## src/rtl/id_ex_hazard_stage_pkg.sv

```systemverilog
// Shared RV32I pipeline types: register index and the ID/EX stage payload.
package rv32i_types;

  typedef logic [4:0] rv32i_reg;

  typedef struct packed {
    logic        valid;
    rv32i_reg    rs1;
    rv32i_reg    rs2;
    rv32i_reg    rd;
    logic        load_regfile;
    logic        is_load;
    logic [31:0] pc;
  } id_ex_stage_t;

  // All-zero payload: no valid, no write-enable, so forwarding can never match it.
  localparam id_ex_stage_t ID_EX_BUBBLE = '0;

endpackage

```

## src/rtl/id_ex_hazard_stage_detector.sv

```systemverilog
// Combinational load-use hazard check between the instruction in ID/EX and the one in IF/ID.
module load_use_detector
  import rv32i_types::*;
(
  input  logic     if_valid,
  input  rv32i_reg if_rs1,
  input  rv32i_reg if_rs2,
  input  logic     if_uses_rs1,
  input  logic     if_uses_rs2,
  input  logic     ex_valid,
  input  logic     ex_is_load,
  input  rv32i_reg ex_rd,
  output logic     hazard
);

  logic rs1_hit, rs2_hit;

  assign rs1_hit = if_uses_rs1 & (if_rs1 == ex_rd);
  assign rs2_hit = if_uses_rs2 & (if_rs2 == ex_rd);
  // x0 is never written, so a load targeting it cannot create a dependency.
  assign hazard  = if_valid & ex_valid & ex_is_load & (ex_rd != 5'd0) & (rs1_hit | rs2_hit);

endmodule

```

## src/rtl/id_ex_hazard_stage.sv

```systemverilog
// ID/EX pipeline register with load-use bubble insertion and a saturating bubble counter.
module id_ex_hazard_stage
  import rv32i_types::*;
#(
  parameter int CTRL_W = 32,
  parameter int CNT_W  = 32
) (
  input  logic              clk,
  input  logic              rst,
  input  logic              IF_ID_valid_i,
  input  logic [4:0]        IF_ID_rs1_i,
  input  logic [4:0]        IF_ID_rs2_i,
  input  logic [4:0]        IF_ID_rd_i,
  input  logic              IF_ID_uses_rs1_i,
  input  logic              IF_ID_uses_rs2_i,
  input  logic              IF_ID_load_regfile_i,
  input  logic              IF_ID_is_load_i,
  input  logic [31:0]       IF_ID_pc_i,
  input  logic [CTRL_W-1:0] IF_ID_ctrl_i,
  input  logic              mem_stall_i,
  input  logic              flush_i,
  input  logic              perf_clr_i,
  output logic              ID_EX_valid_o,
  output logic [4:0]        ID_EX_rs1_o,
  output logic [4:0]        ID_EX_rs2_o,
  output logic [4:0]        ID_EX_rd_o,
  output logic              ID_EX_load_regfile_o,
  output logic              ID_EX_is_load_o,
  output logic [31:0]       ID_EX_pc_o,
  output logic [CTRL_W-1:0] ID_EX_ctrl_o,
  output logic              load_use_stall_o,
  output logic [CNT_W-1:0]  bubble_cnt_o
);

  id_ex_stage_t      stage_q, stage_cap;
  logic [CTRL_W-1:0] ctrl_q;
  logic [CNT_W-1:0]  cnt_q;
  logic              hazard;

  load_use_detector u_det (
    .if_valid    (IF_ID_valid_i),
    .if_rs1      (IF_ID_rs1_i),
    .if_rs2      (IF_ID_rs2_i),
    .if_uses_rs1 (IF_ID_uses_rs1_i),
    .if_uses_rs2 (IF_ID_uses_rs2_i),
    .ex_valid    (stage_q.valid),
    .ex_is_load  (stage_q.is_load),
    .ex_rd       (stage_q.rd),
    .hazard      (hazard)
  );

  assign load_use_stall_o = hazard & ~flush_i;

  always_comb begin
    stage_cap              = ID_EX_BUBBLE;
    stage_cap.valid        = IF_ID_valid_i;
    stage_cap.rs1          = IF_ID_rs1_i;
    stage_cap.rs2          = IF_ID_rs2_i;
    stage_cap.rd           = IF_ID_rd_i;
    stage_cap.load_regfile = IF_ID_valid_i & IF_ID_load_regfile_i;
    stage_cap.is_load      = IF_ID_valid_i & IF_ID_is_load_i;
    stage_cap.pc           = IF_ID_pc_i;
  end

  // Bubbles leave ctrl untouched; it is don't-care whenever valid is 0.
  always_ff @(posedge clk or posedge rst) begin
    if (rst) begin
      stage_q <= ID_EX_BUBBLE;
      ctrl_q  <= '0;
    end else if (!mem_stall_i) begin
      if (flush_i || hazard) begin
        stage_q <= ID_EX_BUBBLE;
      end else begin
        stage_q <= stage_cap;
        ctrl_q  <= IF_ID_ctrl_i;
      end
    end
  end

  // Clear wins over a coincident bubble increment.
  always_ff @(posedge clk or posedge rst) begin
    if (rst) begin
      cnt_q <= '0;
    end else if (!mem_stall_i) begin
      if (perf_clr_i)
        cnt_q <= '0;
      else if (hazard && !flush_i && (cnt_q != {CNT_W{1'b1}}))
        cnt_q <= cnt_q + 1'b1;
    end
  end

  assign ID_EX_valid_o        = stage_q.valid;
  assign ID_EX_rs1_o          = stage_q.rs1;
  assign ID_EX_rs2_o          = stage_q.rs2;
  assign ID_EX_rd_o           = stage_q.rd;
  assign ID_EX_load_regfile_o = stage_q.load_regfile;
  assign ID_EX_is_load_o      = stage_q.is_load;
  assign ID_EX_pc_o           = stage_q.pc;
  assign ID_EX_ctrl_o         = ctrl_q;
  assign bubble_cnt_o         = cnt_q;

endmodule

```

## config.mk

```make
export PLATFORM = ihp-sg13g2
export DESIGN_NAME = id_ex_hazard_stage
export DESIGN_NICKNAME = d
export VERILOG_FILES = /design/src/rtl/id_ex_hazard_stage_pkg.sv /design/src/rtl/id_ex_hazard_stage_detector.sv /design/src/rtl/id_ex_hazard_stage.sv
export SDC_FILE = /design/constraint.sdc
export NUM_CORES = 1
export LEC_CHECK = 0
export ABC_AREA = 0
export CELL_PAD_IN_SITES_DETAIL_PLACEMENT = 1
export CELL_PAD_IN_SITES_GLOBAL_PLACEMENT = 1
export CORE_UTILIZATION = 49
export DETAILED_ROUTE_END_ITERATION = 10
export DONT_BUFFER_PORTS = 1
export GPL_ROUTABILITY_DRIVEN = 1
export GPL_TIMING_DRIVEN = 0
export PLACE_DENSITY_LB_ADDON = 0.1
export REMOVE_ABC_BUFFERS = 1
export SLEW_MARGIN = 5
export SYNTH_ARGS = -nofsm -noshare
export SYNTH_HDL_FRONTEND = slang
export SYNTH_HIERARCHICAL = 1
export SYNTH_SLANG_ARGS = --single-unit
```

## constraint.sdc

```tcl
create_clock -name clk -period 3.35 [get_ports clk]
set_input_delay 0.335 -clock clk [delete_from_list [all_inputs] [get_ports clk]]
set_output_delay 0.335 -clock clk [all_outputs]
set_load 0.1 [all_outputs]
```

## ihp-sg13g2_excerpts/config.mk

```make
# Excerpt of ihp-sg13g2/config.mk
# A value set with ?= is a default, which the design's own settings replace.
export DONT_USE_CELLS += \
sg13g2_lgcp_1 \
sg13g2_sighold \
sg13g2_slgcp_1 \
sg13g2_dfrbp_2
export MIN_ROUTING_LAYER    ?= Metal2
export MAX_ROUTING_LAYER    ?= Metal5
```

## ihp-sg13g2_excerpts/tech.lef

```lef
# Excerpt of ihp-sg13g2/lef/sg13g2_tech.lef
LAYER Metal2
  TYPE ROUTING ;
  DIRECTION VERTICAL ;
  PITCH 0.48 ;
  WIDTH 0.20 ;
END Metal2
LAYER Metal3
  TYPE ROUTING ;
  DIRECTION HORIZONTAL ;
  PITCH 0.42 ;
  WIDTH 0.20 ;
END Metal3
LAYER Metal4
  TYPE ROUTING ;
  DIRECTION VERTICAL ;
  PITCH 0.48 ;
  WIDTH 0.20 ;
END Metal4
LAYER Metal5
  TYPE ROUTING ;
  DIRECTION HORIZONTAL ;
  PITCH 0.42 ;
  WIDTH 0.20 ;
END Metal5
# Excerpt of ihp-sg13g2/lef/sg13g2_stdcell.lef
SITE CoreSite
  CLASS CORE ;
  SIZE 0.48 BY 3.78 ;
END CoreSite
```

## ihp-sg13g2_excerpts/setRC.tcl

```tcl
# Excerpt of ihp-sg13g2/setRC.tcl
# Resistance in kohm and capacitance in pF, per um of wire. Final timing uses extracted values instead.
set_layer_rc -layer Metal2 -resistance 2.53519E-03 -capacitance 1.69121E-04
set_layer_rc -layer Metal3 -resistance 1.54329E-03 -capacitance 1.82832E-04
set_layer_rc -layer Metal4 -resistance 6.31424E-04 -capacitance 1.66454E-04
set_layer_rc -layer Metal5 -resistance 6.84051E-04 -capacitance 8.57431E-05
set_wire_rc -signal -resistance 2.07259E-03 -capacitance 1.73072E-04
set_wire_rc -clock -resistance 2.48603E-03 -capacitance 1.44812E-04
```

## ihp-sg13g2_excerpts/cells.lib

```liberty
/* Parts of the Liberty data used for synthesis and timing (excerpt, values as in the source).
   Cells: for some kinds of gate, the type with the most total area after synthesis (run 1). Some
   cells of the worst setup path after layout (run 1) are included. Delay tables are given for some
   arcs of that path, cut to the rows and columns near its slews and loads. Where several tables fit
   an arc's edges, the slowest sets its delay; tables that set no delay on this path are left out.
   Other cells, attributes and tables are omitted. */
/* ihp-sg13g2/lib/sg13g2_stdcell_typ_1p20V_25C.lib */
library (sg13g2_stdcell_typ_1p20V_25C) {
  delay_model : table_lookup;
  capacitive_load_unit (1,pf);
  leakage_power_unit : "1pW";
  time_unit : "1ns";
  voltage_unit : "1V";
  nom_temperature : 25;
  nom_voltage : 1.2;
  operating_conditions (sg13g2_stdcell_typ_1p20V_25C) {
    process : 1;
    temperature : 25;
    voltage : 1.2;
  }
  lu_table_template (TIMING_DELAY_7x7ds1) {
    variable_1 : input_net_transition;
    variable_2 : total_output_net_capacitance;
  }
  cell (sg13g2_a22oi_1) {
    area : 10.8486;
    cell_leakage_power : 138.865;
    pin (Y) {
      direction : "output";
      function : "!((A1*A2)+(B1*B2))";
    }
    pin (A1) {
      direction : "input";
      capacitance : 0.00310361;
    }
    pin (A2) {
      direction : "input";
      capacitance : 0.00309569;
    }
    pin (B1) {
      direction : "input";
      capacitance : 0.00303787;
    }
    pin (B2) {
      direction : "input";
      capacitance : 0.00301539;
    }
  }
  cell (sg13g2_dfrbpq_1) {
    area : 48.9888;
    cell_leakage_power : 510.516;
    pin (Q) {
      direction : "output";
      function : "IQ";
      timing () {
        related_pin : "CLK";
        timing_sense : non_unate;
        timing_type : rising_edge;
        cell_rise (TIMING_DELAY_7x7ds1) {
          index_1 ("0.0186, 0.0966, 0.174");
          index_2 ("0.0648, 0.108, 0.18");
          values ( \
            "0.336742, 0.456284, 0.655461", \
            "0.374646, 0.494267, 0.693571", \
            "0.400172, 0.519756, 0.718981" \
          );
        }
      }
    }
    pin (CLK) {
      direction : "input";
      capacitance : 0.00276968;
    }
    pin (D) {
      direction : "input";
      capacitance : 0.00141962;
    }
    pin (RESET_B) {
      direction : "input";
      capacitance : 0.00508666;
    }
    ff (IQ,IQN) {
      clear : "RESET_B'";
      clocked_on : "CLK";
      next_state : "D";
    }
  }
  cell (sg13g2_inv_1) {
    area : 5.4432;
    cell_leakage_power : 63.0032;
    pin (Y) {
      direction : "output";
      function : "!(A)";
    }
    pin (A) {
      direction : "input";
      capacitance : 0.00286745;
    }
  }
  cell (sg13g2_mux2_1) {
    area : 18.144;
    cell_leakage_power : 246.339;
    pin (X) {
      direction : "output";
      function : "(!S*A0)+(S*A1)";
      timing () {
        related_pin : "S";
        timing_sense : negative_unate;
        timing_type : combinational;
        when : "(A0 * !A1)";
        cell_rise (TIMING_DELAY_7x7ds1) {
          index_1 ("0.0186, 0.0966, 0.174, 0.3294");
          index_2 ("0.001, 0.0234, 0.039");
          values ( \
            "0.115562, 0.184804, 0.228487", \
            "0.148863, 0.218209, 0.261906", \
            "0.169573, 0.238893, 0.282511", \
            "0.198968, 0.268352, 0.312032" \
          );
        }
      }
    }
    pin (A0) {
      direction : "input";
      capacitance : 0.00278055;
    }
    pin (A1) {
      direction : "input";
      capacitance : 0.00288461;
    }
    pin (S) {
      direction : "input";
      capacitance : 0.00505031;
    }
  }
  cell (sg13g2_nand2_2) {
    area : 10.8864;
    pin (Y) {
      direction : "output";
      function : "!(A*B)";
      timing () {
        related_pin : "B";
        timing_sense : negative_unate;
        timing_type : combinational;
        cell_fall (TIMING_DELAY_7x7ds1) {
          index_1 ("0.3294, 0.6408");
          index_2 ("0.0468, 0.078");
          values ( \
            "0.253501, 0.332187", \
            "0.33448, 0.431088" \
          );
        }
      }
    }
    pin (A) {
      direction : "input";
      capacitance : 0.00559162;
    }
    pin (B) {
      direction : "input";
      capacitance : 0.00571313;
    }
  }
  cell (sg13g2_nand4_1) {
    area : 10.8864;
    cell_leakage_power : 91.5718;
    pin (Y) {
      direction : "output";
      function : "!(A*B*C*D)";
    }
    pin (A) {
      direction : "input";
      capacitance : 0.00287103;
    }
    pin (B) {
      direction : "input";
      capacitance : 0.00301034;
    }
    pin (C) {
      direction : "input";
      capacitance : 0.00302907;
    }
    pin (D) {
      direction : "input";
      capacitance : 0.00299934;
    }
  }
  cell (sg13g2_nor4_2) {
    area : 21.7728;
    pin (Y) {
      direction : "output";
      function : "!(A+B+C+D)";
      timing () {
        related_pin : "A";
        timing_sense : negative_unate;
        timing_type : combinational;
        cell_rise (TIMING_DELAY_7x7ds1) {
          index_1 ("0.0966, 0.174, 0.3294");
          index_2 ("0.001, 0.0468");
          values ( \
            "0.13666, 0.41212", \
            "0.153314, 0.431654", \
            "0.175937, 0.465974" \
          );
        }
      }
    }
    pin (A) {
      direction : "input";
      capacitance : 0.00575888;
    }
    pin (B) {
      direction : "input";
      capacitance : 0.00571716;
    }
    pin (C) {
      direction : "input";
      capacitance : 0.00567206;
    }
    pin (D) {
      direction : "input";
      capacitance : 0.00553397;
    }
  }
  cell (sg13g2_xor2_1) {
    area : 14.5152;
    pin (X) {
      direction : "output";
      function : "(A^B)";
      timing () {
        related_pin : "A";
        timing_sense : non_unate;
        timing_type : combinational;
        cell_fall (TIMING_DELAY_7x7ds1) {
          index_1 ("0.3294, 0.6408");
          index_2 ("0.001, 0.0234, 0.039");
          values ( \
            "0.118799, 0.262004, 0.336922", \
            "0.154681, 0.345618, 0.437192" \
          );
        }
      }
    }
    pin (A) {
      direction : "input";
      capacitance : 0.00574527;
    }
    pin (B) {
      direction : "input";
      capacitance : 0.00513561;
    }
  }
}
```

# After elaboration in Yosys (flattened, before gate mapping)
# Index checks and enable logic that the tools add are counted.
# classes
add_sub_neg	1
multipliers	0
div	0
magnitude_cmp	0
eq_ne	3
n_shift	0
muxes	3
bitwise_logic	13
reduce_logical	8
# ops
op	count
two-way mux 32 bit	2
two-way mux 50 bit	1
adder 32 x 1 -> 32 bit (second input constant)	1
inequality test 32 bit (second input constant)	1
== test 5 bit	2
AND 1 bit	9
nonzero test 5 bit	1
AND reduction 2 bit	2
inverter 1 bit	3
logical AND 1 bit	2
nonzero test 2 bit	1
zero test 1 bit	1
logical OR 1 bit	1
OR 1 bit	1
# totals
register_bits	114
latchBits	0
ramBits	0
rom_bits	0
in_bits	89
out_inout_bits	115
word_cells	37
n_memories	0

# Logic depth before layout (Yosys ltp)
# Gate-level depths: netlist (run 1).
# depth
word_depth	8
ltp_mapped	10
ltp_nobuf	9

# Modules after synthesis
# Netlist (run 1), hierarchy kept.
# by_module_without_submodules
module	n_inst	cells_each	area_each_um2	seq_area_each_um2
id_ex_hazard_stage	1	450	9081.0	5584.7
load_use_detector	1	18	246.8	0.0

# Least setup slack after synthesis (run 1)
# Ideal clock, no wire load.
# synth_path
path_kind	flip-flop to flip-flop
from	register stage_q, in the netlist ID_EX_rd_o[2]
to	register cnt_q[26], in the netlist bubble_cnt_o[26]
setup_ns	0.118
arrival_ns	2.194
required_time_ns	3.232
slack_ns	1.038
path_stages_with_launch	10
path_buffers	0
synth_period_minus_slack_ns	2.312
path_cell_list	dfrbpq_1 > xor2_1 > nor4_2 > nand3_1 > a21oi_1 > nor2b_2 > nand2_2 > nor4_2 > nand3_1 > mux2_1
# synth_via
elab_chain_len	8
word_cells_on_any_way	12
classes_between	2 x eq/ne; 5 x bitwise; 5 x reduce/logical
# synth_lines
element	line	source
start: declaration	id_ex_hazard_stage.sv:35	id_ex_stage_t stage_q, stage_cap;
start signal: assignment	id_ex_hazard_stage.sv:74	stage_q <= stage_cap;
== test 5 bit (on tied branches)	id_ex_hazard_stage_detector.sv:18, id_ex_hazard_stage_detector.sv:19	
AND 1 bit (on tied branches)	id_ex_hazard_stage_detector.sv:18, id_ex_hazard_stage_detector.sv:19	
OR 1 bit	id_ex_hazard_stage_detector.sv:21	assign hazard = if_valid & ex_valid & ex_is_load & (ex_rd != 5'd0) & (rs1_hit | rs2_hit);
AND 1 bit (*)	id_ex_hazard_stage_detector.sv:21	
via hazard	id_ex_hazard_stage.sv:38	logic hazard;
logical AND 1 bit (*) (2 in a row)	id_ex_hazard_stage.sv:87	else if (hazard && !flush_i && (cnt_q != {CNT_W{1'b1}}))
nonzero test 2 bit (no source line) (*)	-	
AND reduction 2 bit (no source line) (*)	-	
end signal: assignment	id_ex_hazard_stage.sv:88	cnt_q <= cnt_q + 1'b1;
end: declaration	id_ex_hazard_stage.sv:37	logic [CNT_W-1:0] cnt_q;
# The timed path passes the listed nets; every way through them passes the cells marked *.
# A chain may end at the register's enable or synchronous reset.

# Final worst setup path (run 1)
# layout_path
from	register stage_q, in the netlist ID_EX_rd_o[1]
to	register cnt_q[29], in the netlist bubble_cnt_o[29]
# The elaborated chain is that of the path after synthesis.

# The excerpt's cells in the synthesized netlist (run 1)
# synth_cells_by_type
cell_type	count	total_area_um2
dfrbpq_1	114	5584.7
mux2_1	50	907.2
a22oi_1	50	542.4
inv_1	57	310.3
nand4_1	22	239.5
xor2_1	8	116.1
nor4_2	5	108.9
nand2_2	1	10.9
other types (24)	161	1507.8
total	468	9327.8

# Worst setup path after layout (run 1), arc by arc
# With extracted wires. A load is pins plus wire; the timer also models wire resistance, so a delay can differ from the table's value at that load.
# layout_launch
path_kind	flip-flop to flip-flop
launch_clk_at_ns	0.4193
# layout_path_arcs
cell_type	arc	edge_in_out	input_wire_delay_ns	input_slew_ns	fanout	load_cap_pF	cell_delay_ns
dfrbpq_1	CLK -> Q	rise -> rise	0.0000	0.0353	5	0.1325	0.5287
xor2_1	A -> X	rise -> fall	0.0038	0.5368	1	0.0081	0.1981
nor4_2	B -> Y	fall -> rise	0.0001	0.1258	1	0.0078	0.1794
nand3_1	B -> Y	rise -> fall	0.0001	0.1336	1	0.0045	0.1111
a21oi_1	A2 -> Y	fall -> rise	0.0000	0.0727	2	0.0113	0.1367
nor2b_2	B_N -> Y	rise -> rise	0.0002	0.1306	6	0.1436	0.5406
nand2_2	B -> Y	rise -> fall	0.0012	0.5934	8	0.0524	0.3379
nor4_2	A -> Y	fall -> rise	0.0014	0.2391	4	0.0230	0.2988
nand3_1	C -> Y	rise -> fall	0.0005	0.2738	1	0.0084	0.1692
mux2_1	S -> X	fall -> rise	0.0001	0.1584	1	0.0021	0.1688
# layout_path_end
arrival_ns	3.0960
required_time_ns	3.6555
slack_ns	0.5595

==> impl_results.md, run 1 <==
- Slew Limit Fails: 0
- Register Area: 0.00558 mm2
- Num CTS Buffers: 49
- Drt drc: 0
- Die Ht: 173 um
- Final hold vios: 0
- Switching Power: 0.886 mW
- GPL Wtd Cong: 0.560
- Post-Route WL: 21.5 mm
- Syn-to-layout area delta: 11.9%
- Max-fanout violation count: 1
- Fin crit share: 83.3%
- Failing checks: max-fanout violations
- Comb power frac: 3.5%
- Critical Path Sink Type: flop
- Overflow after GRT: 0
- Reg2reg path depth: 9
- Cells on Worst Hold Path: 2
- Final HPWL DP: 16.2 mm
- Synth warnings: 4
- Vias: 3770
- Initial core utilization: 49.9%
- Hold WC Path Type: in -> reg
- H-tree depth: 5
- RSZ-0062 raised after global routing: no
- Resized cells post-CTS: 0
- Tap Cells: 0
- Distinct cell type count after synthesis: 32
- Overall global routing resource usage: 9.69%
- Mapped Area: 0.00933 mm2
- Clk buf depth: 3
- P_int: 2.74 mW
- Antenna diode count: 0
- Post-Syn Instances: 468
- Final Util: 55.9%
- Final ANT Viol Nets: 0
- Seq cells post-synth: 114
- Worst path max stage delay: 0.54 ns
- Post-route cell area: 0.0104 mm2
- Worst-Margin Slew: 0.593 ns
- Total power: 3.62 mW
- CTS tree: done
- DIE AREA: 0.0299 mm2
- Outcome: complete, but fails checks
- Max frequency: 358 MHz
- Port buffer count: 0
- Clock Sinks: 114
- PD cells: 347 mW/mm2
- CP cell instances: xor2_1, nor4_2, nand3_1, a21oi_1, nor2b_2, nand2_2, nor4_2, nand3_1, mux2_1
- Arrival time worst endpoint: 3.10 ns
- Clock power share: 31.6%
- Worst-Skew Late Latency: 0.42 ns
- Final setup viols: 0
- Fin nets: 627
- 1st-iter DRT viols: 170
- IO Count: 204
- Root buf cell: buf_4
- Initial antenna violation count: 0
- Worst EP required: 3.66 ns
- Seq/Total Area, Yosys: 59.9%
- Max-cap violations: 0
- Area taken by multi-input logic gates: 0.00319 mm2
- Placed cells: 479
- Worst ir drop on vdd: 0.00462 V
- Die X: 173 um
- Setup Total Neg Slack: 0 ns
- Yosys top cell by area: dfrbpq_1
- Vias/cell: 6.85
- Global-route wire length before repair: 32.5 mm
- Yosys top cell area share: 59.9%
- Core Box Area: 0.0187 mm2
- Fraction of layout cells with a size suffix above 1: 10.5%
- Fillers: 1155
- Clock transition at path regs: 0.04 ns
- Clk_skew: 0.00877 ns
- Slowest cell on crit path: nor2b_2
- # rows: 36
- Finished Layout Cells: 550
- Critical path launch point type: flop
- Switching portion of total power: 24.5%
- Cell Area, Placed: 0.00938 mm2
- Drt wl/cell: 39.1 um
- Rel. slew slack: 76.3%
- Largest net degree at the start of global routing: 57
- LEAKAGE: 525 nW
- DRT Pass-1 Iters: 4
- Vias in the first global route: 4080
- Share of total power in sequential cells: 64.8%
- Critical Setup Path Class: reg -> reg
- FF-to-FF setup slack: 0.56 ns
- CP max FO: 8
- Final min period: 2.79 ns
- Top cells by area, synth: dfrbpq_1 (60%), mux2_1 (9.7%), a22oi_1 (5.8%)
- Avg Cell Area, Syn: 19.9 um2
flip-flops by register name (all words and copies together) (netlist names):
register / cells
ID_EX_is_load_o: 1
ID_EX_pc_o: 32
ID_EX_rs2_o: 5
ID_EX_load_regfile_o: 1
ID_EX_rd_o: 5
bubble_cnt_o: 32
ID_EX_ctrl_o: 32
ID_EX_valid_o: 1
ID_EX_rs1_o: 5
worst max-delay path: cells and delay by family, from the launching register on:
family | cells | cell delay [ns]
DFF | 1 | 0.53
AOI/OAI and AO/OA | 1 | 0.14
and+or+nand+nor | 6 | 1.64
xor gates and xnor gates | 1 | 0.20
muxes | 1 | 0.17
cells in the mapped netlist (all sizes together):
library cell	n
dfrbpq	114
inv	57
a22oi	50
mux2	50
buf	30
nor2	28
and2	22
nand4	22
nand3	13
nor4	12
a21oi	11
nand2	9
o21ai	8
xor2	8
nor3	7
and4	6
or4	6
and3	5
a21o	2
nand2b	2
nor2b	2
xnor2	2
nand3b	1
or3	1
path summary, 6_finish.rpt:
check,from,to
max in group asynchronous,rst,bubble_cnt_o[23]
setup / recovery,ID_EX_rd_o[1],bubble_cnt_o[29]
hold reg to reg,bubble_cnt_o[23],bubble_cnt_o[23]
hold / removal,IF_ID_rd_i[1],ID_EX_rd_o[1]
setup reg to reg,ID_EX_rd_o[1],bubble_cnt_o[29]
min in group asynchronous,rst,bubble_cnt_o[1]
layout make-up:
type | count | share of cell area (%)
clock buffers | 49 | 8.20
clock inverters | 14 | 0.730
inverters | 57 | 2.97
multi-input cells | 267 | 30.5
flip-flops and latches | 114 | 53.5
repair buffers | 49 | 4.10
cell families (layout without fill, tap and decap cells):
kind of cell | after synthesis | in the layout | share of synthesized area, %
buffers and inverters | 87 | 169 | 5.99
xor gates and xnor gates | 10 | 10 | 1.56
and+or+nand+nor | 136 | 136 | 14.9
DFF | 114 | 114 | 59.9
AOI/OAI and AO/OA | 71 | 71 | 7.94
muxes | 50 | 50 | 9.73
cells in the final DEF, fill, tap and decap left out, types with 11 or more instances in the layout:
cell / synthesis / routed
buf_1: 24 / 41
and2_1: 22 / 22
a21oi_1: 11 / 11
nand3_1: 13 / 13
nand4_1: 22 / 22
buf_8: 1 / 16
buf_4: 1 / 33
a22oi_1: 50 / 50
mux2_1: 50 / 50
dfrbpq_1: 114 / 114
inv_1: 57 / 71
nor2_1: 27 / 27
per-stage QoR:
| step | setup WS, ns | hold WS (ns) |
|---|---|---|
| 4_1_cts | 0.570 | 0.00690 |
| 2_1_floorplan | -1.04 | 0.446 |
| 6_report | 0.559 | 0.0258 |
| 5_1_grt | 0.392 | 0.000414 |
| 3_3_place_gp | -2.35 | 0.449 |
| 3_5_place_dp | 0.589 | 0.453 |
layer usage:
| metal | routed length, um | part of all wire (%) | track usage [%] | vias up |
|---|---|---|---|---|
| Metal5 | 0 | 0 | 0 | - |
| Metal1 | - | - | - | 1904 |
| Metal4 | 176 | 0.82 | 0 | 0 |
| Metal2 | 11200 | 52 | 23.3 | 1836 |
| Metal3 | 10200 | 47 | 16.2 | 30 |
what timing repair did:
| action | 4_1_cts | 5_1_grt |
|---|---|---|
| hold buffers | 0 | 8 |
| endpoints found under the hold margin | 0 | 8 |
| setup buffers | 0 | 0 |
power by group through the flow:
| stage | Sequential, mW | Clock [mW] | Combinational [mW] |
|---|---|---|---|
| 2_1_floorplan | 2.35 | 0 | 0.106 |
| 3_3_place_gp | 2.38 | 0 | 0.130 |
| 3_5_place_dp | 2.37 | 0 | 0.122 |
| 4_1_cts | 2.35 | 1.16 | 0.124 |
| 5_1_grt | 2.36 | 1.23 | 0.145 |
| 6_report | 2.35 | 1.15 | 0.128 |
No activity file was read; power rests on OpenSTA's default activity.
==> inputs of run 2 (changes only) <==
Settings changed: CORE_UTILIZATION 49 to 44.
Clock period 3.35 ns to 2.3 ns, I/O delays scaled along.
==> run 2 against run 1 <==
The run ends with max-fanout violations, negative setup slack unresolved. Sequential power up 46%. Hold slack got worse by 0.017 ns. Cell count is 18% higher. Power increased by 84%. Critical path depth rose by 1. Global-route usage is 1.2 points higher. Clock skew down 0.0012 ns. Maximum frequency is 21% higher. Clock power grew to 2.5 times the previous value. Largest cell class unchanged.
==> impl_results.md, run 2 (synthesized netlist as in run 1, its figures left out) <==
- Clk_skew: 0.00760 ns (-0.00116 ns)
- Final min period: 2.31 ns (-0.476 ns)
- DIE AREA: 0.0326 mm2 (+9.0%)
- Port buffer count: 0 (unchanged)
- Vias: 4384 (+16%)
- Rel. slew slack: 77.2% (+0.89 points)
- Drt wl/cell: 41.7 um (+6.6%)
- Fin crit share: 101% (+17 points)
- Clock Sinks: 114 (unchanged)
- Overall global routing resource usage: 10.9% (+1.2 points)
- Hold WC Path Type: in -> reg
- Root buf cell: buf_8
- Placed cells: 480 (+0.21%)
- Most frequent cells in the layout: dfrbpq_1 (109), dlygate4sd3_1 (80), inv_1 (71)
- Worst ir drop on vdd: 0.0144 V (+210%)
- RSZ-0062 raised after global routing: yes
- Num CTS Buffers: 49 (unchanged)
- Global-route wire length before repair: 39.5 mm (+22%)
- Share of total power in sequential cells: 51.7% (-13 points)
- Switching portion of total power: 23.6% (-0.86 points)
- Overflow after GRT: 0 (unchanged)
- Post-Route WL: 27.0 mm (+26%)
- Max-cap violations: 0 (unchanged)
- Post-route cell area: 0.0126 mm2 (+21%)
- Tap Cells: 0 (unchanged)
- PD cells: 528 mW/mm2 (+52%)
- Final ANT Viol Nets: 0 (unchanged)
- H-tree depth: 5 (unchanged)
- P_int: 5.09 mW (+86%)
- Hold WS: 0.00930 ns (-0.0165 ns)
- IO Count: 204 (unchanged)
- 1st-iter DRT viols: 318 (+87%)
- Die Ht: 181 um (+4.4%)
- Failing checks: max-fanout violations, negative setup slack
- Place WS: -0.441 ns (-1.03 ns)
- Fraction of layout cells with a size suffix above 1: 13.3% (+2.7 points)
- Most common cell after layout, fill and taps aside: dfrbpq_1
- Antenna diode count: 0 (unchanged)
- # rows: 38 (+5.6%)
- Critical Path Sink Type: flop
- Clock power share: 44.0% (+12 points)
- Clk buf depth: 3 (unchanged)
- CP max FO: 6 (-2)
- Drt drc: 0 (unchanged)
- Finished Layout Cells: 648 (+18%)
- Smallest setup slack after layout: -0.0141 ns (-0.574 ns)
- Worst EP required: 2.53 ns (-1.13 ns)
- Clock transition at path regs: 0.02 ns (-0.02 ns)
- Syn-to-layout area delta: 35.2%
- Vias/cell: 6.77 (-1.3%)
- Max-fanout violation count: 1 (unchanged)
- Worst-Skew Late Latency: 0.36 ns (-0.06 ns)
- LEAKAGE: 566 nW (+7.7%)
- Die X: 181 um (+4.4%)
- Fin nets: 725 (+16%)
- DRT Pass-1 Iters: 4 (unchanged)
- Critical Setup Path Class: reg -> reg
- Critical path launch point type: flop
- Switching Power: 1.57 mW (+77%)
- CTS tree: done
- Max frequency: 432 MHz (+21%)
- Final setup viols: 3 (+3)
- Initial antenna violation count: 0 (unchanged)
- Outcome: complete, but fails checks
- Core Box Area: 0.0208 mm2 (+11%)
- Largest net degree at the start of global routing: 57 (unchanged)
- Arrival time worst endpoint: 2.55 ns (-0.55 ns)
- Worst-Margin Slew: 0.571 ns (-0.0223 ns)
- Final HPWL DP: 16.7 mm (+3.0%)
- Initial core utilization: 44.8% (-5.1 points)
- Final hold vios: 0 (unchanged)
- GPL Wtd Cong: 0.560 (about the same)
- Vias in the first global route: 4560 (+12%)
- Slew Limit Fails: 0 (unchanged)
- Comb power frac: 4.3% (+0.8 points)
- Cell Area, Placed: 0.00939 mm2 (about the same)
-- run 2: cell types whose count changed in the layout (fill, tap and decap cells not counted), moves of 4 or more --
cell | previous run | this run
buf_16 | 0 | 16
dfrbpq_1 | 114 | 109
dfrbpq_2 | 0 | 5
nor4_2 | 5 | 9
buf_8 | 16 | 36
buf_2 | 0 | 7
buf_1 | 41 | 56
buf_4 | 33 | 1
nor4_1 | 7 | 3
dlygate4sd3_1 | 8 | 80
-- run 2: worst paths after layout --
| check | start | end | slack, ns | depth (start not counted) |
|---|---|---|---|---|
| worst max-delay path | ID_EX_rd_o[4] | bubble_cnt_o[9] | -0.01 | 10 |
| worst min-delay path | IF_ID_ctrl_i[4] | ID_EX_ctrl_o[4] | 0.009 | 1 |
| worst max register to register | ID_EX_rd_o[4] | bubble_cnt_o[9] | -0.01 | 10 |
| worst min register to register | ID_EX_rd_o[1] | ID_EX_rd_o[1] | 0.53 | 2 |
| max in group asynchronous | rst | ID_EX_ctrl_o[22] | 1.46 | 5 |
| min in group asynchronous | rst | ID_EX_ctrl_o[25] | 0.18 | 2 |
-- run 2: power by group through the flow --
stage | sequential (mW) | combinational [mW] | clock (mW)
after CTS | 3.44 | 0.267 | 2.93
final | 3.44 | 0.287 | 2.93
after global routing | 3.46 | 0.311 | 3.06
after global placement | 3.47 | 0.192 | 0
after detailed placement | 3.45 | 0.179 | 0
after floorplan | 3.43 | 0.155 | 0
-- run 2: final cells by class --
cell class              count  area, um2
fillers                  1192       8210
inverters                  57        310
clock buffers              49       1500
multi-input cells         267       3270
flip-flops and latches    114       5590
clock inverters            14       76.2
repair buffers            147       1860
-- run 2: critical path: stages (launching register included) --
cell and delay, ns:
dfrbpq_2 0.36, xor2_1 0.15, nor4_2 0.18, nand3_1 0.12
a21oi_2 0.10, nor2b_2 0.50, nand2_2 0.14, buf_8 0.11
nor2_2 0.11, nand4_1 0.20, mux2_1 0.20
-- run 2: what timing repair did --
action,in CTS,in global routing
hold buffers,74,6
resized for setup,11,15
hold endpoints to repair,69,6
setup buffers,14,11
pin swaps,14,25
setup endpoints to repair,32,33
-- run 2: metal layers --
layer	routed length, um	GRT usage, %	vias up
Metal1	-	-	2107
Metal2	15200	28.9	2193
Metal3	11300	15.9	84
Metal4	495	0.246	0
Metal5	0	0	-
-- run 2: through the flow --
step | setup TNS [ns] | power, mW | util (%)
global route | -2.59 | 6.82 | 60.6
finish | -0.0315 | 6.66 | 60.6
CTS | -0.121 | 6.64 | 59.2
floorplan | -171.88 | 3.58 | -
detailed placement | -8.12 | 3.63 | 45.1
global placement | -375.20 | 3.66 | 43.6
==> inputs of run 3 (changes only) <==
Settings changed: HOLD_SLACK_MARGIN from default to 0.15.
==> run 3 against run 2 <==
The run still ends with max-fanout violations, negative setup slack unresolved. Sequential cell count did not move. Register-to-register slack got worse by 0.04 ns. Hold slack improved by 0.18 ns. Utilization rose by 3.9 points. Cell area rose by 6.4%. Wire length rose by 12%. Critical path depth rose by 2. Combinational power rose by 32%.
==> impl_results.md, run 3 (synthesized netlist as in run 1, its figures left out) <==
- Total power: 6.80 mW (+2.1%)
- CP delay by family, top: buffers and inverters
- PD cells: 507 mW/mm2 (-4.1%)
- FF-to-FF setup slack: -0.06 ns (-0.04 ns)
- Slowest cell on crit path: dlygate4sd3_1
- Tap Cells: 0 (unchanged)
- Most common cell after layout, fill and taps aside: dlygate4sd3_1
- Final Util: 64.5% (+3.9 points)
- Vias/cell: 6.66 (-1.6%)
- Metal3 Wirelength: 12.1 mm (+7.4%)
- Area taken by multi-input logic gates: 0.00325 mm2 (-0.50%)
- Critical Path Sink Type: flop
- Largest net degree at the start of global routing: 57 (unchanged)
- Arrival time worst endpoint: 2.60 ns (+0.05 ns)
- Final ANT Viol Nets: 0 (unchanged)
- CTS tree: done
- Reg-to-reg endpoint: ID_EX_rs1_o[4]
- Root buf cell: buf_8
- 1st-iter DRT viols: 329 (+3.5%)
- Max frequency: 425 MHz (-1.8%)
- Clock transition at path regs: 0.03 ns (about the same)
- Die Ht: 181 um (unchanged)
- Antenna diode count: 0 (unchanged)
- Final min period: 2.36 ns (+0.0415 ns)
- Setup Total Neg Slack: -0.464 ns (-0.433 ns)
- Metal4 routed WL: 1.05 mm (+110%)
- Worst EP required: 2.54 ns (about the same)
- Num CTS Buffers: 49 (unchanged)
- Die X: 181 um (unchanged)
- Slew Limit Fails: 0 (unchanged)
- DRT Pass-1 Iters: 4 (unchanged)
- Final setup viols: 16 (+13)
- Worst ir drop on vdd: 0.00623 V (-57%)
- Drt drc: 0 (unchanged)
- Clock power share: 43.8% (-0.2 points)
- GPL Wtd Cong: 0.560 (unchanged)
- Worst path most repeated cell: buf_1
- Worst-Skew Late Latency: 0.36 ns (about the same)
- RSZ-0062 raised after global routing: yes
- Fraction of layout cells with a size suffix above 1: 12.6% (-0.65 points)
- Drt wl/cell: 43.3 um (+3.9%)
- Outcome: complete, but fails checks
- Clock Sinks: 114 (unchanged)
- Max-fanout violation count: 2 (+1)
- Smallest setup slack after layout: -0.0556 ns (-0.0415 ns)
- Critical Setup Path Class: reg -> reg
- Syn-to-layout area delta: 43.9%
- Max Used Layer: Metal4
- Comb power frac: 5.6% (+1.3 points)
- Metal2 WL: 17.0 mm (+12%)
- Clk_skew: 0.00832 ns (+0.000717 ns)
- Switching portion of total power: 24.2% (+0.58 points)
- Cell Area, Placed: 0.00939 mm2 (unchanged)
- Final hold vios: 0 (unchanged)
- Rel. slew slack: 76.9% (-0.29 points)
- Fin crit share: 102% (+1.8 points)
- Max-cap violations: 0 (unchanged)
- Overall global routing resource usage: 11.5% (+0.66 points)
- Global-route wire length before repair: 41.7 mm (+5.7%)
- Failing checks: max-fanout violations, negative setup slack
- H-tree depth: 5 (unchanged)
- Overflow after GRT: 0 (unchanged)
- Most frequent cells in the layout: dlygate4sd3_1 (131), dfrbpq_1 (109), inv_1 (71)
- P_int: 5.16 mW (+1.3%)
- Clk buf depth: 3 (unchanged)
- Initial core utilization: 44.8% (unchanged)
- Vias in the first global route: 4747 (+4.1%)
- Core Box Area: 0.0208 mm2 (unchanged)
- Critical path launch point type: flop
- Worst path max stage delay: 0.47 ns (-0.03 ns)
- RR Startpoint: ID_EX_rd_o[4]
- Hold WC Path Type: in -> async
- Register Area: 0.00559 mm2 (unchanged)
- Vias: 4641 (+5.9%)
- DIE AREA: 0.0326 mm2 (unchanged)
- Cell count along the critical path: 12 (+2)
- IO Count: 204 (unchanged)
- Share of total power in sequential cells: 50.7% (-1.0 points)
- Buffers & Inverters on Critical Path: 6 (+5)
- Port buffer count: 0 (unchanged)
- Reg2reg path depth: 12 (+2)
- # rows: 38 (unchanged)
- CP cell instances: nor4_1, nand2b_1, nand4_1, a21oi_2, buf_1, nor3_1, buf_1, buf_1, buf_2, a22oi_1, dlygate4sd3_1, inv_1
- Post-route cell area: 0.0134 mm2 (+6.4%)
- LEAKAGE: 522 nW (-7.7%)
- Initial antenna violation count: 0 (unchanged)
- Switching Power: 1.64 mW (+4.6%)
- Fin nets: 774 (+6.8%)
- Worst-Margin Slew: 0.578 ns (+0.00729 ns)
- Post-Route WL: 30.2 mm (+12%)
- CP max FO: 8 (+2)
- Final HPWL DP: 16.7 mm (unchanged)
- Fillers: 1180 (-1.0%)
[run 3: changes by cell type in the layout (fill, tap and decap cells not counted), sizes merged]
cell	previous run	this run
buf	116	114
dlygate4sd3	80	131
[run 3: worst max-delay path by stage]
| stage | from | to | slack (ns) |
|---|---|---|---|
| floorplan | ID_EX_rd_o[2] | ID_EX_is_load_o | -2.09 |
| global placement | ID_EX_rd_o[2] | ID_EX_is_load_o | -3.47 |
| detailed placement | ID_EX_rd_o[2] | bubble_cnt_o[26] | -0.44 |
| CTS | ID_EX_rd_o[4] | bubble_cnt_o[9] | -0.03 |
| global route | ID_EX_rd_o[4] | ID_EX_rs1_o[4] | -0.17 |
| finish | ID_EX_rd_o[4] | ID_EX_rs1_o[4] | -0.06 |
[run 3: timing repair]
action,CTS,global route
hold buffers,112,19
pin swaps,14,28
gates cloned,0,0
endpoints found under the hold margin,112,47
setup buffers,14,9
endpoints found under the setup margin,32,66
gates resized for setup,11,17
[run 3: power by group through the flow]
stage | registers (mW) | logic (mW) | clock network, mW
floorplan | 3.43 | 0.155 | 0
global placement | 3.47 | 0.192 | 0
detailed placement | 3.45 | 0.179 | 0
CTS | 3.44 | 0.324 | 2.93
global route | 3.46 | 0.406 | 3.09
finish | 3.45 | 0.379 | 2.98
[run 3: layer usage]
| layer | vias to the layer above | global-route usage, % |
|---|---|---|
| Metal1 | 2198 | - |
| Metal2 | 2316 | 31.0 |
| Metal3 | 127 | 16.5 |
| Metal4 | 0 | 0.356 |
| Metal5 | - | 0 |
[run 3: final cells by class]
cell class                      instances  area share, %
Clock buffer                           49           11.2
Clock inverter                         14          0.568
Timing Repair Buffer                  196           20.0
Multi-Input combinational cell        267           24.2
Sequential cell                       114           41.7
Inverter                               57           2.31
[run 3: through the flow]
stage	hold WS [ns]	cells	worst slack [ns]
after floorplan	0.341	438	-2.09
after global placement	0.343	438	-3.47
after detailed placement	0.351	480	-0.441
after CTS	-0.000378	669	-0.0329
after global routing	0.193	697	-0.169
final	0.189	697	-0.0556
